==> src/rtl/modulus_chunk_sequencer.sv <==
// Walks the upper half of a double-width square through the modulus chunk LUT one
// BIT_LEN chunk per accepted issue, tagging terms and pulsing done once the accumulator drains.
module modulus_chunk_sequencer #(
    parameter int MODULUS_WIDTH = 1024,
    parameter int BIT_LEN       = 30,
    parameter int NUM_CHUNKS    = 4,
    parameter int ACC_LAT       = 2,
    localparam int IDX_W        = (NUM_CHUNKS > 1) ? $clog2(NUM_CHUNKS) : 1
) (
    input  logic                          clk,
    input  logic                          reset,
    input  logic                          start_valid,
    output logic                          start_ready,
    input  logic [NUM_CHUNKS*BIT_LEN-1:0] upper_bits,
    input  logic                          cfg_bypass,
    input  logic                          acc_ready,
    output logic [BIT_LEN-1:0]            lut_addr,
    output logic                          lut_ce,
    output logic                          lut_bypass,
    output logic                          term_valid,
    output logic [IDX_W-1:0]              term_idx,
    output logic                          term_last,
    output logic                          busy,
    output logic                          done
);

    localparam int CHUNK_W = NUM_CHUNKS * BIT_LEN;
    localparam int CNT_W   = $clog2(ACC_LAT + 2);
    localparam logic [IDX_W-1:0] LAST_IDX = IDX_W'(NUM_CHUNKS - 1);
    // Bypass mode already showed term_last in the final issue cycle; registered mode shows it one cycle into DRAIN.
    localparam logic [CNT_W-1:0] CNT_BYP  = CNT_W'((ACC_LAT > 0) ? ACC_LAT - 1 : 0);
    localparam logic [CNT_W-1:0] CNT_REGM = CNT_W'(ACC_LAT);

    generate
        if (MODULUS_WIDTH < 1 || BIT_LEN < 1 || NUM_CHUNKS < 1 || ACC_LAT < 0) begin : g_bad_params
            $error("modulus_chunk_sequencer: invalid parameter set");
        end
    endgenerate

    typedef enum logic [1:0] {IDLE, ISSUE, DRAIN, DONE} state_t;

    state_t               state_reg, state_next;
    logic [CHUNK_W-1:0]   chunk_reg, chunk_next, chunk_shifted;
    logic                 byp_reg, byp_next;
    logic [IDX_W-1:0]     idx_reg, idx_next;
    logic [CNT_W-1:0]     cnt_reg, cnt_next;
    logic                 pend_reg, pend_next;
    logic [IDX_W-1:0]     pend_idx_reg, pend_idx_next;
    logic                 start_ready_reg, start_ready_next;
    logic                 issue_term;

    generate
        if (NUM_CHUNKS > 1) begin : g_shift
            assign chunk_shifted = {{BIT_LEN{1'b0}}, chunk_reg[CHUNK_W-1:BIT_LEN]};
        end else begin : g_single
            assign chunk_shifted = '0;
        end
    endgenerate

    always_ff @(posedge clk or posedge reset) begin
        if (reset) begin
            state_reg       <= IDLE;
            chunk_reg       <= '0;
            byp_reg         <= 1'b0;
            idx_reg         <= '0;
            cnt_reg         <= '0;
            pend_reg        <= 1'b0;
            pend_idx_reg    <= '0;
            start_ready_reg <= 1'b0;
        end else begin
            state_reg       <= state_next;
            chunk_reg       <= chunk_next;
            byp_reg         <= byp_next;
            idx_reg         <= idx_next;
            cnt_reg         <= cnt_next;
            pend_reg        <= pend_next;
            pend_idx_reg    <= pend_idx_next;
            start_ready_reg <= start_ready_next;
        end
    end

    always_comb begin
        state_next    = state_reg;
        chunk_next    = chunk_reg;
        byp_next      = byp_reg;
        idx_next      = idx_reg;
        cnt_next      = cnt_reg;
        pend_next     = 1'b0;
        pend_idx_next = pend_idx_reg;
        case (state_reg)
            IDLE: begin
                if (start_valid && start_ready_reg) begin
                    chunk_next = upper_bits;
                    byp_next   = cfg_bypass;
                    idx_next   = '0;
                    state_next = ISSUE;
                end
            end
            ISSUE: begin
                if (acc_ready) begin
                    chunk_next    = chunk_shifted;
                    idx_next      = idx_reg + IDX_W'(1);
                    pend_next     = !byp_reg;
                    pend_idx_next = idx_reg;
                    if (idx_reg == LAST_IDX) begin
                        if (byp_reg && ACC_LAT == 0) begin
                            state_next = DONE;
                        end else begin
                            state_next = DRAIN;
                            cnt_next   = byp_reg ? CNT_BYP : CNT_REGM;
                        end
                    end
                end
            end
            DRAIN: begin
                if (cnt_reg == '0) begin
                    state_next = DONE;
                end else begin
                    cnt_next = cnt_reg - CNT_W'(1);
                end
            end
            DONE: begin
                state_next = IDLE;
            end
            default: begin
                state_next = IDLE;
            end
        endcase
        // Registered from the next state so ready reappears the cycle right after DONE.
        start_ready_next = (state_next == IDLE);
    end

    assign start_ready = start_ready_reg;
    assign lut_addr    = chunk_reg[BIT_LEN-1:0];
    assign lut_ce      = (state_reg == ISSUE) && acc_ready;
    assign lut_bypass  = byp_reg;
    assign issue_term  = byp_reg && lut_ce;
    assign term_valid  = issue_term || pend_reg;
    assign term_idx    = pend_reg ? pend_idx_reg : (issue_term ? idx_reg : '0);
    assign term_last   = term_valid && (term_idx == LAST_IDX);
    assign busy        = (state_reg != IDLE);
    assign done        = (state_reg == DONE);

endmodule
==> config.mk <==
export PLATFORM = ihp-sg13g2
export DESIGN_NAME = modulus_chunk_sequencer
export DESIGN_NICKNAME = d
export VERILOG_FILES = /design/src/rtl/modulus_chunk_sequencer.sv
export SDC_FILE = /design/constraint.sdc
export NUM_CORES = 1
export LEC_CHECK = 0
export BUFFER_PORTS_ARGS = -buffer_cell sg13g2_buf_2
export CORE_MARGIN = 22
export CORE_UTILIZATION = 45
export CTS_CLUSTER_DIAMETER = 150
export DETAILED_ROUTE_END_ITERATION = 7
export GPL_TIMING_DRIVEN = 0
export PLACE_DENSITY = 0.78
export SETUP_SLACK_MARGIN = 0.2
export SLEW_MARGIN = 20
export SYNTH_ARGS = -nofsm -noshare
export SYNTH_HDL_FRONTEND = slang
export SYNTH_SLANG_ARGS = --single-unit
==> constraint.sdc <==
create_clock -name clk -period 7.8 [get_ports clk]
set_input_delay 0.39 -clock clk [delete_from_list [all_inputs] [get_ports clk]]
set_output_delay 0.39 -clock clk [all_outputs]
set_load 0.05 [all_outputs]
==> ihp-sg13g2_excerpts/config.mk <==
# Excerpt of ihp-sg13g2/config.mk
# A value set with ?= is a default, which the design's own settings replace.
export DONT_USE_CELLS += \
sg13g2_lgcp_1 \
sg13g2_sighold \
sg13g2_slgcp_1 \
sg13g2_dfrbp_2
export CORE_MARGIN ?= 17.5
export PLACE_DENSITY ?= 0.65
export MIN_ROUTING_LAYER    ?= Metal2
export MAX_ROUTING_LAYER    ?= Metal5
==> ihp-sg13g2_excerpts/tech.lef <==
# Excerpt of ihp-sg13g2/lef/sg13g2_tech.lef
LAYER Metal1
  TYPE ROUTING ;
  DIRECTION HORIZONTAL ;
  PITCH 0.42 ;
  WIDTH 0.16 ;
END Metal1
LAYER Metal2
  TYPE ROUTING ;
  DIRECTION VERTICAL ;
  PITCH 0.48 ;
  WIDTH 0.20 ;
END Metal2
LAYER Metal3
  TYPE ROUTING ;
  DIRECTION HORIZONTAL ;
  PITCH 0.42 ;
  WIDTH 0.20 ;
END Metal3
LAYER Metal4
  TYPE ROUTING ;
  DIRECTION VERTICAL ;
  PITCH 0.48 ;
  WIDTH 0.20 ;
END Metal4
LAYER Metal5
  TYPE ROUTING ;
  DIRECTION HORIZONTAL ;
  PITCH 0.42 ;
  WIDTH 0.20 ;
END Metal5
# Excerpt of ihp-sg13g2/lef/sg13g2_stdcell.lef
SITE CoreSite
  CLASS CORE ;
  SIZE 0.48 BY 3.78 ;
END CoreSite
==> ihp-sg13g2_excerpts/setRC.tcl <==
# Excerpt of ihp-sg13g2/setRC.tcl
# Resistance in kohm and capacitance in pF, per um of wire. Final timing uses extracted values instead.
set_layer_rc -layer Metal2 -resistance 2.53519E-03 -capacitance 1.69121E-04
set_layer_rc -layer Metal3 -resistance 1.54329E-03 -capacitance 1.82832E-04
set_layer_rc -layer Metal4 -resistance 6.31424E-04 -capacitance 1.66454E-04
set_layer_rc -layer Metal5 -resistance 6.84051E-04 -capacitance 8.57431E-05
set_wire_rc -signal -resistance 2.07259E-03 -capacitance 1.73072E-04
set_wire_rc -clock -resistance 2.48603E-03 -capacitance 1.44812E-04
==> ihp-sg13g2_excerpts/cells.lib <==
/* An excerpt, not the whole library; the values are those that the flow read. Cells: for some kinds
   of gate, the type with the most instances after synthesis of run 1. It also covers part of the
   worst setup path after synthesis of run 1. Some of that path's arcs have their delay table, with
   only the index points near the path's slews and loads. Everything else is left out. */
/* ihp-sg13g2/lib/sg13g2_stdcell_typ_1p20V_25C.lib */
library (sg13g2_stdcell_typ_1p20V_25C) {
  delay_model : table_lookup;
  capacitive_load_unit (1,pf);
  leakage_power_unit : "1pW";
  time_unit : "1ns";
  voltage_unit : "1V";
  input_threshold_pct_fall : 50;
  input_threshold_pct_rise : 50;
  nom_temperature : 25;
  nom_voltage : 1.2;
  output_threshold_pct_fall : 50;
  output_threshold_pct_rise : 50;
  slew_lower_threshold_pct_fall : 20;
  slew_lower_threshold_pct_rise : 20;
  slew_upper_threshold_pct_fall : 80;
  slew_upper_threshold_pct_rise : 80;
  operating_conditions (sg13g2_stdcell_typ_1p20V_25C) {
    process : 1;
    temperature : 25;
    voltage : 1.2;
  }
  lu_table_template (TIMING_DELAY_7x7ds1) {
    variable_1 : input_net_transition;
    variable_2 : total_output_net_capacitance;
  }
  cell (sg13g2_buf_1) {
    area : 7.2576;
    cell_leakage_power : 110.317;
    pin (X) {
      direction : "output";
      function : "A";
    }
    pin (A) {
      direction : "input";
      capacitance : 0.00226339;
    }
  }
  cell (sg13g2_buf_4) {
    area : 14.5152;
    pin (X) {
      direction : "output";
      function : "A";
      timing () {
        related_pin : "A";
        timing_sense : positive_unate;
        timing_type : combinational;
        cell_rise (TIMING_DELAY_7x7ds1) {
          index_1 ("0.0186, 0.0966, 0.174");
          index_2 ("0.001, 0.0936");
          values ( \
            "0.0708627, 0.146472", \
            "0.112562, 0.189354", \
            "0.142069, 0.221334" \
          );
        }
      }
    }
    pin (A) {
      direction : "input";
      capacitance : 0.00370215;
    }
  }
  cell (sg13g2_dfrbpq_1) {
    area : 48.9888;
    cell_leakage_power : 510.516;
    pin (Q) {
      direction : "output";
      function : "IQ";
      timing () {
        related_pin : "CLK";
        timing_sense : non_unate;
        timing_type : rising_edge;
        cell_rise (TIMING_DELAY_7x7ds1) {
          index_1 ("0.0186, 0.0966");
          index_2 ("0.001, 0.0234, 0.039");
          values ( \
            "0.156312, 0.221556, 0.264872", \
            "0.193883, 0.259702, 0.303134" \
          );
        }
      }
    }
    pin (CLK) {
      direction : "input";
      capacitance : 0.00276968;
    }
    pin (D) {
      direction : "input";
      capacitance : 0.00141962;
    }
    pin (RESET_B) {
      direction : "input";
      capacitance : 0.00508666;
    }
    ff (IQ,IQN) {
      clear : "RESET_B'";
      clocked_on : "CLK";
      next_state : "D";
    }
  }
  cell (sg13g2_mux2_1) {
    area : 18.144;
    cell_leakage_power : 246.339;
    pin (X) {
      direction : "output";
      function : "(!S*A0)+(S*A1)";
    }
    pin (A0) {
      direction : "input";
      capacitance : 0.00278055;
    }
    pin (A1) {
      direction : "input";
      capacitance : 0.00288461;
    }
    pin (S) {
      direction : "input";
      capacitance : 0.00505031;
    }
  }
  cell (sg13g2_nor2b_1) {
    area : 9.072;
    pin (Y) {
      direction : "output";
      function : "!(A+!B_N)";
      timing () {
        related_pin : "B_N";
        timing_sense : positive_unate;
        timing_type : combinational;
        cell_rise (TIMING_DELAY_7x7ds1) {
          index_1 ("0.0186, 0.0966, 0.174");
          index_2 ("0.001, 0.0234");
          values ( \
            "0.0718906, 0.203199", \
            "0.105429, 0.236985", \
            "0.126989, 0.258726" \
          );
        }
      }
    }
    pin (A) {
      direction : "input";
      capacitance : 0.00292348;
    }
    pin (B_N) {
      direction : "input";
      capacitance : 0.00226593;
    }
  }
  cell (sg13g2_o21ai_1) {
    area : 9.072;
    cell_leakage_power : 126.64;
    pin (Y) {
      direction : "output";
      function : "!((A1+A2)*B1)";
      timing () {
        related_pin : "A1";
        timing_sense : negative_unate;
        timing_type : combinational;
        cell_rise (TIMING_DELAY_7x7ds1) {
          index_1 ("0.0966, 0.174");
          index_2 ("0.039, 0.0648, 0.108");
          values ( \
            "0.363672, 0.540956, 0.837477", \
            "0.391799, 0.569293, 0.86581" \
          );
        }
      }
    }
    pin (A1) {
      direction : "input";
      capacitance : 0.00337155;
    }
    pin (A2) {
      direction : "input";
      capacitance : 0.0033406;
    }
    pin (B1) {
      direction : "input";
      capacitance : 0.00320963;
    }
  }
}
Use of the excerpt's cells after synthesis of run 1
{ "synth_cells_by_type": {"columns": ["cell", "count", "area_um2"], "rows": [
  ["mux2_1", 181, 3284.1],
  ["dfrbpq_1", 131, 6417.5],
  ["o21ai_1", 41, 372.0],
  ["buf_1", 39, 283.0],
  ["buf_4", 3, 43.5],
  ["nor2b_1", 2, 18.1],
  ["types not in the excerpt (18)", 125, 1364.3],
  ["all cells", 522, 11782.6]
]} }

Worst setup path after synthesis of run 1, arc by arc
No wires, ideal clock.
{ "synth_path_start": {"kind": "reg2out", "launch_clk_at_ns": 0.0000} }
{ "synth_arcs": {"columns": ["cell", "pins", "edges", "input_transition_ns", "load_cap_pF", "arc_delay_ns"], "rows": [
  ["dfrbpq_1", "CLK -> Q", "rise -> rise", 0.0000, 0.0039, 0.1557],
  ["buf_4", "A -> X", "rise -> rise", 0.0281, 0.0221, 0.0932],
  ["nor2b_1", "B_N -> Y", "rise -> rise", 0.0395, 0.0184, 0.1831],
  ["nand3_1", "C -> Y", "rise -> fall", 0.1686, 0.0127, 0.1772],
  ["o21ai_1", "A1 -> Y", "fall -> rise", 0.1638, 0.0500, 0.4638]
]} }
{ "synth_path_end": {"arrival_time_ns": 1.0730, "t_required_ns": 7.4100, "slack_ns": 6.3370} }

==> out/metrics.cfg, run 1 <==
[timing]
relSlewSlack = 0.778
fmax_mhz = 506
setup_tns_ns = 0
tightest_slew_ns = 0.558
fin_crit_sh = 0.253
finClkSkew_ns = 0.00867
rsz0062_at_grt = no
finalSetupViolations = 0
finalMaxSlewViolations = 0
drv_fanout = 1
hold_viol_final = 0
final_period_minus_worst_setup_slack_ns = 1.97

[critical_path]
worstPathMaxFanout = 8
crit_chain = buf_4 > nor2_2 > inv_2 > o21ai_1 > buf_4 > buf_16 > buf_1 > buf_16 > buf_1 > mux2_1
crit_slowest_cell = buf_1
worstRegToRegCells = 10
cp.required_ns = 8.04
cpPeakStageDelay_ns = 0.43
critical_path_class = flop to flop
cp_num_cells = 10
worstSetupStartpointType = flop
worstPathArrival_ns = 2.22
end_kind = flop
critPathTopFamily = buffers and inverters
crit_buf_inv = 7

[synthesis]
synth_compound_area_frac = 0.0366
synth_area_um2 = 11800
syn_inst = 522
yosysWarnings = 1
synthTopCellsByCount = mux2_1 (181), dfrbpq_1 (131), o21ai_1 (41), buf_1 (39), inv_1 (34)
syn_area_per_cell_um2 = 22.6
synth_flop_cell = dfrbpq_1
yosysMostFrequentCell = mux2_1
synth_area_leader_cell = dfrbpq_1
synthSimpleGateAreaFrac = 0.0493
synth_xor_area_frac = 0
ys_seq_area_frac = 0.545
yosysUniqueCellTypes = 24
ys_ff_latch = 131
synth_comb_area_leader = multiplexers
synth_nets = 647
synthMuxAreaShare = 0.279
netlist.area_leader.share = 0.545
synth_area_leaders = dfrbpq_1 (54%), mux2_1 (28%), o21ai_1 (3.2%)

[power_and_ir_drop]
static-leakage-power_uw = 0.792
ir_drop_uv = 2200
power_density_nw_per_um2 = 238

[die]
nWellTaps = 0
core_um2 = 25600
die_area_um2 = 42400
die_w_um = 206
initial_utilization = 0.460
die_y_um = 206
rows = 42
io_pins = 164

[clock_tree]
root_buffer = buf_8
clock_latency_ns = 0.37
cts_buffer_depth = 3
clkTransAtPathRegs_ns = 0.02
cts_setup_buffers = 0
cts_tree = built
htree_levels = 5
cts_resized = 0
cts_num_sinks = 131
ctsHoldBuffers = 0
cts_buffers = 49

[routing]
drt_first_iter_violations = 156
wl_per_cell_um = 31.7
wl_metal2_um = 14000
vias = 4555
wl_metal3_um = 10600
vias_per_cell = 5.76
wl_metal4_um = 376
postRouteAntennaNets = 0
drt-total-wl_um = 25000
drc = 0
first_pass_iters = 4

[cells_and_area]
nFillCells = 1242
final_net_count = 915
final_area_um2 = 15200
area_delta_synth_final_pct = 28.8
largest_register_ffs = 120
layout-drive-gt1-share = 0.303
diodes = 0

[grt]
track_usage = 0.0797
grt_pass1_wl_um = 37200
grt_pass1_vias = 4986
antenna_found_initial = 0
overflow = 0
grt_max_degree = 17

[placed_design]
hpwl_um = 20400
gp_congestion = 0.553
dpl_cell_area_um2 = 13700
portBuffers = 163

[worst_hold_path]
min_path_type = input pin to flop
hold_depth = 3

[job]
drv_cap = 0

[status]
failed_checks = fanout limit
status = complete, but fails checks

==> report_power, final <==
| group | total [uW] | switching, uW | internal, uW |
|---|---|---|---|
| logic | 1260 | 561 | 702 |
| registers | 1490 | 113 | 1380 |
| clock network | 854 | 245 | 608 |
| total | 3610 | 918 | 2690 |
==> worst reg2reg max path, stage delays in order (launching register included) <==
cell	delay [ns]
dfrbpq_1	0.17
buf_4	0.08
nor2_2	0.13
inv_2	0.06
o21ai_1	0.09
buf_4	0.16
buf_16	0.10
buf_1	0.43
buf_16	0.20
buf_1	0.22
mux2_1	0.23
==> cells by family (layout without fill, tap and decap cells) <==
family | count (synthesis) | count (layout)
AO/OA/AOI/OAI | 46 | 46
flip-flops | 131 | 131
AND/OR/NAND/NOR | 64 | 64
buffers and inverters | 100 | 369
multiplexers | 181 | 181
==> final cells by class <==
type / instances / area (um2) / area share
Multi-Input combinational cell: 291 / 4300 / 0.283
Clock inverter: 3 / 16.3 / 0.00108
Sequential cell: 131 / 6420 / 0.423
Inverter: 35 / 192 / 0.0127
Buffer: 65 / 876 / 0.0578
Clock buffer: 49 / 1500 / 0.0991
Timing Repair Buffer: 217 / 1870 / 0.123
==> path summary, 6_finish.rpt <==
check / startpoint / endpoint / slack (ns)
worst max-delay path: state_reg[1]$_DFF_PP0_ / chunk_reg[16]$_DFFE_PP0P_ / 5.83
worst min-delay path: upper_bits[115] / chunk_reg[115]$_DFFE_PP0P_ / 0.19
worst max register to register: state_reg[1]$_DFF_PP0_ / chunk_reg[16]$_DFFE_PP0P_ / 5.83
worst min register to register: chunk_reg[115]$_DFFE_PP0P_ / chunk_reg[115]$_DFFE_PP0P_ / 0.30
max in group asynchronous: reset / chunk_reg[45]$_DFFE_PP0P_ / 6.63
min in group asynchronous: reset / chunk_reg[57]$_DFFE_PP0P_ / 0.60
==> layout by cell type (no fill, tap or decap), types with 2 or more instances in the layout <==
master	n
buf_4	3
mux2_1	181
nor2b_1	2
nand2b_1	8
a22oi_1	3
nor3_1	4
buf_1	93
nand3_1	33
dfrbpq_1	131
inv_1	37
buf_8	39
buf_2	173
o21ai_1	41
buf_16	23
nor2_1	3
nand3b_1	2
or3_1	2
and2_1	2
nand2_1	6
==> per-stage QoR <==
stage | std cells | util | hold slack (ns) | power (uW) | worst slack (ns)
after floorplan | 522 | - | 0.273 | 2470 | 4.96
after CTS | 791 | 0.593 | 0.169 | 3640 | 5.78
final | 791 | 0.593 | 0.188 | 3610 | 5.83
after detailed placement | 739 | 0.533 | 0.291 | 2770 | 5.61
after global placement | 685 | 0.518 | 0.285 | 2690 | 4.19
after global routing | 791 | 0.593 | 0.160 | 3780 | 5.69
==> metal layers <==
metal   track usage  part of all wire
Metal2        0.204              0.56
Metal3        0.124              0.43
Metal4            0             0.015
Metal5            0                 0
No activity file was read; power rests on OpenSTA's default activity.
==> run 2, diff against run 1 <==
- ABC_AREA: not set -> 1
- PLACE_DENSITY: 0.78 -> 0.82
- clock period: 7.8 -> 1.8 ns (I/O delays scaled with it)
==> run 2 against run 1 <==
The flow finishes with violations (hold timing, fanout limit). Synthesized cell count rose by 38%. Fmax grew 31%. Total power increased to 4.3 times the previous value. Critical path depth unchanged. Clock skew down 0.0020 ns. Flip-flop and latch count is the same. Cell area rose by 11%. Sequential share of layout area down 4.2 points. Via count increased by 41%. Critical endpoint is now chunk_reg[50]$_DFFE_PP0P_. Largest cell class unchanged. Largest power group unchanged.
==> out/metrics.cfg, run 2 <==
[status]
status = complete, but fails checks
failed_checks = hold timing, fanout limit

[worst_hold_path]
hold_start = upper_bits[77]
hold-path-endpoint = chunk_reg[77]$_DFFE_PP0P_
hold_depth = 3  ; unchanged
min_path_type = input pin to flop

[critical_path]
crit_slowest_cell = dfrbpq_1
cp.required_ns = 2.03  ; -6.01 ns
worstRegToRegCells = 10  ; unchanged
reg2reg_from = state_reg[1]$_DFF_PP0_
crit_chain = nor2_1 > inv_1 > nor2_1 > buf_2 > nor2_2 > buf_4 > buf_2 > buf_4 > buf_1 > o21ai_1
r2r_slack_ns = 0.30  ; -5.53 ns
cpPeakStageDelay_ns = 0.21  ; -0.22 ns
worstPathArrival_ns = 1.73  ; -0.49 ns
worstSetupStartpointType = flop
critical_path_class = flop to flop
end_kind = flop
reg2reg_to = chunk_reg[50]$_DFFE_PP0P_
worstPathMaxFanout = 8  ; unchanged

[die]
io_pins = 164  ; unchanged
core_um2 = 24500  ; -4.1%
die_area_um2 = 41100  ; -2.9%
nWellTaps = 0  ; unchanged
initial_utilization = 0.462  ; +0.00206
die_y_um = 203  ; -1.5%
die_w_um = 203  ; -1.5%
rows = 41  ; -2.4%

[cells_and_area]
final_net_count = 1251  ; +37%
nFillCells = 1055  ; -15%
area_delta_synth_final_pct = 48.4
diodes = 0  ; unchanged
layout-drive-gt1-share = 0.228  ; -0.0754
largest_register_ffs = 120  ; unchanged
final_util = 0.686  ; +0.0935
final_cell_mix = o21ai_1 (214), buf_2 (181), nand2_1 (164)
final_common_cell = o21ai_1

[timing]
relSlewSlack = 0.891  ; +0.113
rsz0062_at_grt = no
fin_hold_ws_ns = -0.0000904  ; -0.188 ns
fin_ws_ns = 0.298  ; -5.53 ns
fin_crit_sh = 0.834  ; +0.581
finalSetupViolations = 0  ; unchanged
fmax_mhz = 666  ; +31%
hold_viol_final = 1  ; +1
finalMaxSlewViolations = 0  ; unchanged
tightest_slew_ns = 0.274  ; -0.284 ns
final_period_minus_worst_setup_slack_ns = 1.50  ; -0.473 ns
drv_fanout = 1  ; unchanged
finClkSkew_ns = 0.00668  ; -0.00200 ns

[placed_design]
hpwl_um = 20800  ; +1.5%
dpl_worst_slack_ns = 0.205  ; -5.41 ns
portBuffers = 163  ; unchanged
gp_congestion = 0.541  ; -2.1%

[clock_tree]
root_buffer = buf_8
cts_tree = built
htree_levels = 5  ; unchanged
cts_num_sinks = 131  ; unchanged
clkTransAtPathRegs_ns = 0.03  ; about the same
cts_buffers = 49  ; unchanged
cts_setup_buffers = 0  ; unchanged
cts_buffer_depth = 3  ; unchanged
clock_latency_ns = 0.37  ; about the same

[power_and_ir_drop]
ir_drop_uv = 15100  ; +580%
finalPower_uw = 15400  ; +330%
static-leakage-power_uw = 0.659  ; -17%
power_density_nw_per_um2 = 913  ; +280%

[synthesis]
syn_inst = 722  ; +38%
yosysMostFrequentCell = o21ai_1
synth_area_leaders = dfrbpq_1 (57%), o21ai_1 (17%), nand2_1 (10%)
synth_area_leader_cell = dfrbpq_1
synth_nets = 847  ; +31%
netlist.area_leader.share = 0.566  ; +0.0209
yosysUniqueCellTypes = 19  ; -21%
ys_seq_area_frac = 0.566  ; +0.0209
synth_flop_cell = dfrbpq_1
syn_area_per_cell_um2 = 15.7  ; -30%
synth_area_um2 = 11300  ; -3.7%
synthTopCellsByCount = o21ai_1 (214), nand2_1 (164), dfrbpq_1 (131), nand2b_1 (60), buf_1 (45)
ys_ff_latch = 131  ; unchanged
yosysWarnings = 1  ; unchanged

[grt]
grt_pass1_wl_um = 46600  ; +25%
grt_max_degree = 17  ; unchanged
antenna_found_initial = 0  ; unchanged
grt_pass1_vias = 6344  ; +27%
overflow = 0  ; unchanged
track_usage = 0.102  ; +0.0219

[routing]
vias_per_cell = 5.72  ; -0.74%
wl_per_cell_um = 27.7  ; -13%
first_pass_iters = 4  ; unchanged
postRouteAntennaNets = 0  ; unchanged
drc = 0  ; unchanged
vias = 6442  ; +41%
drt_first_iter_violations = 341  ; +120%
drt-total-wl_um = 31200  ; +25%

[job]
drv_cap = 0  ; unchanged

==> run 2: power by group <==
part           internal, uW  switching (uW)  total (uW)
registers              5960             393        6350
clock network          2630            1070        3700
logic                  2020            3300        5320
==> run 2: area by class of cell <==
| cell class | count | area (um2) | share of cell area |
|---|---|---|---|
| clock inverters | 3 | 16.3 | 0.000970 |
| plain buffers | 77 | 726 | 0.0431 |
| inverters | 45 | 250 | 0.0149 |
| repair buffers | 353 | 3970 | 0.236 |
| flip-flops and latches | 131 | 6420 | 0.381 |
| clock buffers | 49 | 1500 | 0.0893 |
| multi-input cells | 469 | 3960 | 0.235 |
==> run 2: logic make-up (layout without fill, tap and decap cells) <==
group	count (synthesis)	count (layout)	synth area share
muxes	1	1	0.00160
and+or+nand+nor	248	248	0.171
AOI/OAI and AO/OA	220	220	0.176
DFF	131	131	0.566
buffers and inverters	122	527	0.0859
==> run 2: worst max-delay path by stage <==
stage / start / end / slack (ns) / cells past startpoint
6_report: state_reg[1]$_DFF_PP0_ / chunk_reg[50]$_DFFE_PP0P_ / 0.30 / 10
3_3_place_gp: reset / lut_bypass$_DFFE_PP0P_ / -0.07 / 2
4_1_cts: state_reg[0]$_DFF_PP0_ / chunk_reg[25]$_DFFE_PP0P_ / 0.31 / 11
2_1_floorplan: reset / chunk_reg[0]$_DFFE_PP0P_ / 0.36 / 1
3_5_place_dp: state_reg[0]$_DFF_PP0_ / chunk_reg[23]$_DFFE_PP0P_ / 0.20 / 10
5_1_grt: state_reg[1]$_DFF_PP0_ / chunk_reg[50]$_DFFE_PP0P_ / 0.21 / 10
==> run 2: repair_timing <==
| action | 4_1_cts | 5_1_grt |
|---|---|---|
| endpoints found under the hold margin | 124 | 0 |
| resized for setup | 2 | 6 |
| hold buffers | 121 | 0 |
| endpoints found under the setup margin | 2 | 31 |
| gates cloned | 0 | 0 |
==> run 2: metal layers <==
| metal | routed length [um] | global-route usage | vias to the layer above | part of all wire |
|---|---|---|---|---|
| Metal1 | - | - | 3248 | - |
| Metal2 | 17100 | 0.280 | 2888 | 0.55 |
| Metal3 | 11300 | 0.132 | 306 | 0.36 |
| Metal4 | 2760 | 0.0133 | 0 | 0.088 |
| Metal5 | 0 | 0 | - | 0 |
==> run 2: critical path, delay by kind of cell, from the launching register on <==
family	cells	cell delay, ns
buffers and inverters	6	0.81
AO/OA/AOI/OAI	1	0.13
flip-flops	1	0.21
AND/OR/NAND/NOR	3	0.22
==> run 2: through the flow <==
step	area (um2)	hold slack [ns]	TNS, ns	instances
global placement	12800	0.255	-4.84	885
detailed placement	13300	0.257	0	953
global route	16800	0.00546	0	1127
floorplan	11300	0.189	0	722
CTS	16800	0.000138	0	1126
finish	16800	-0.0000904	0	1127
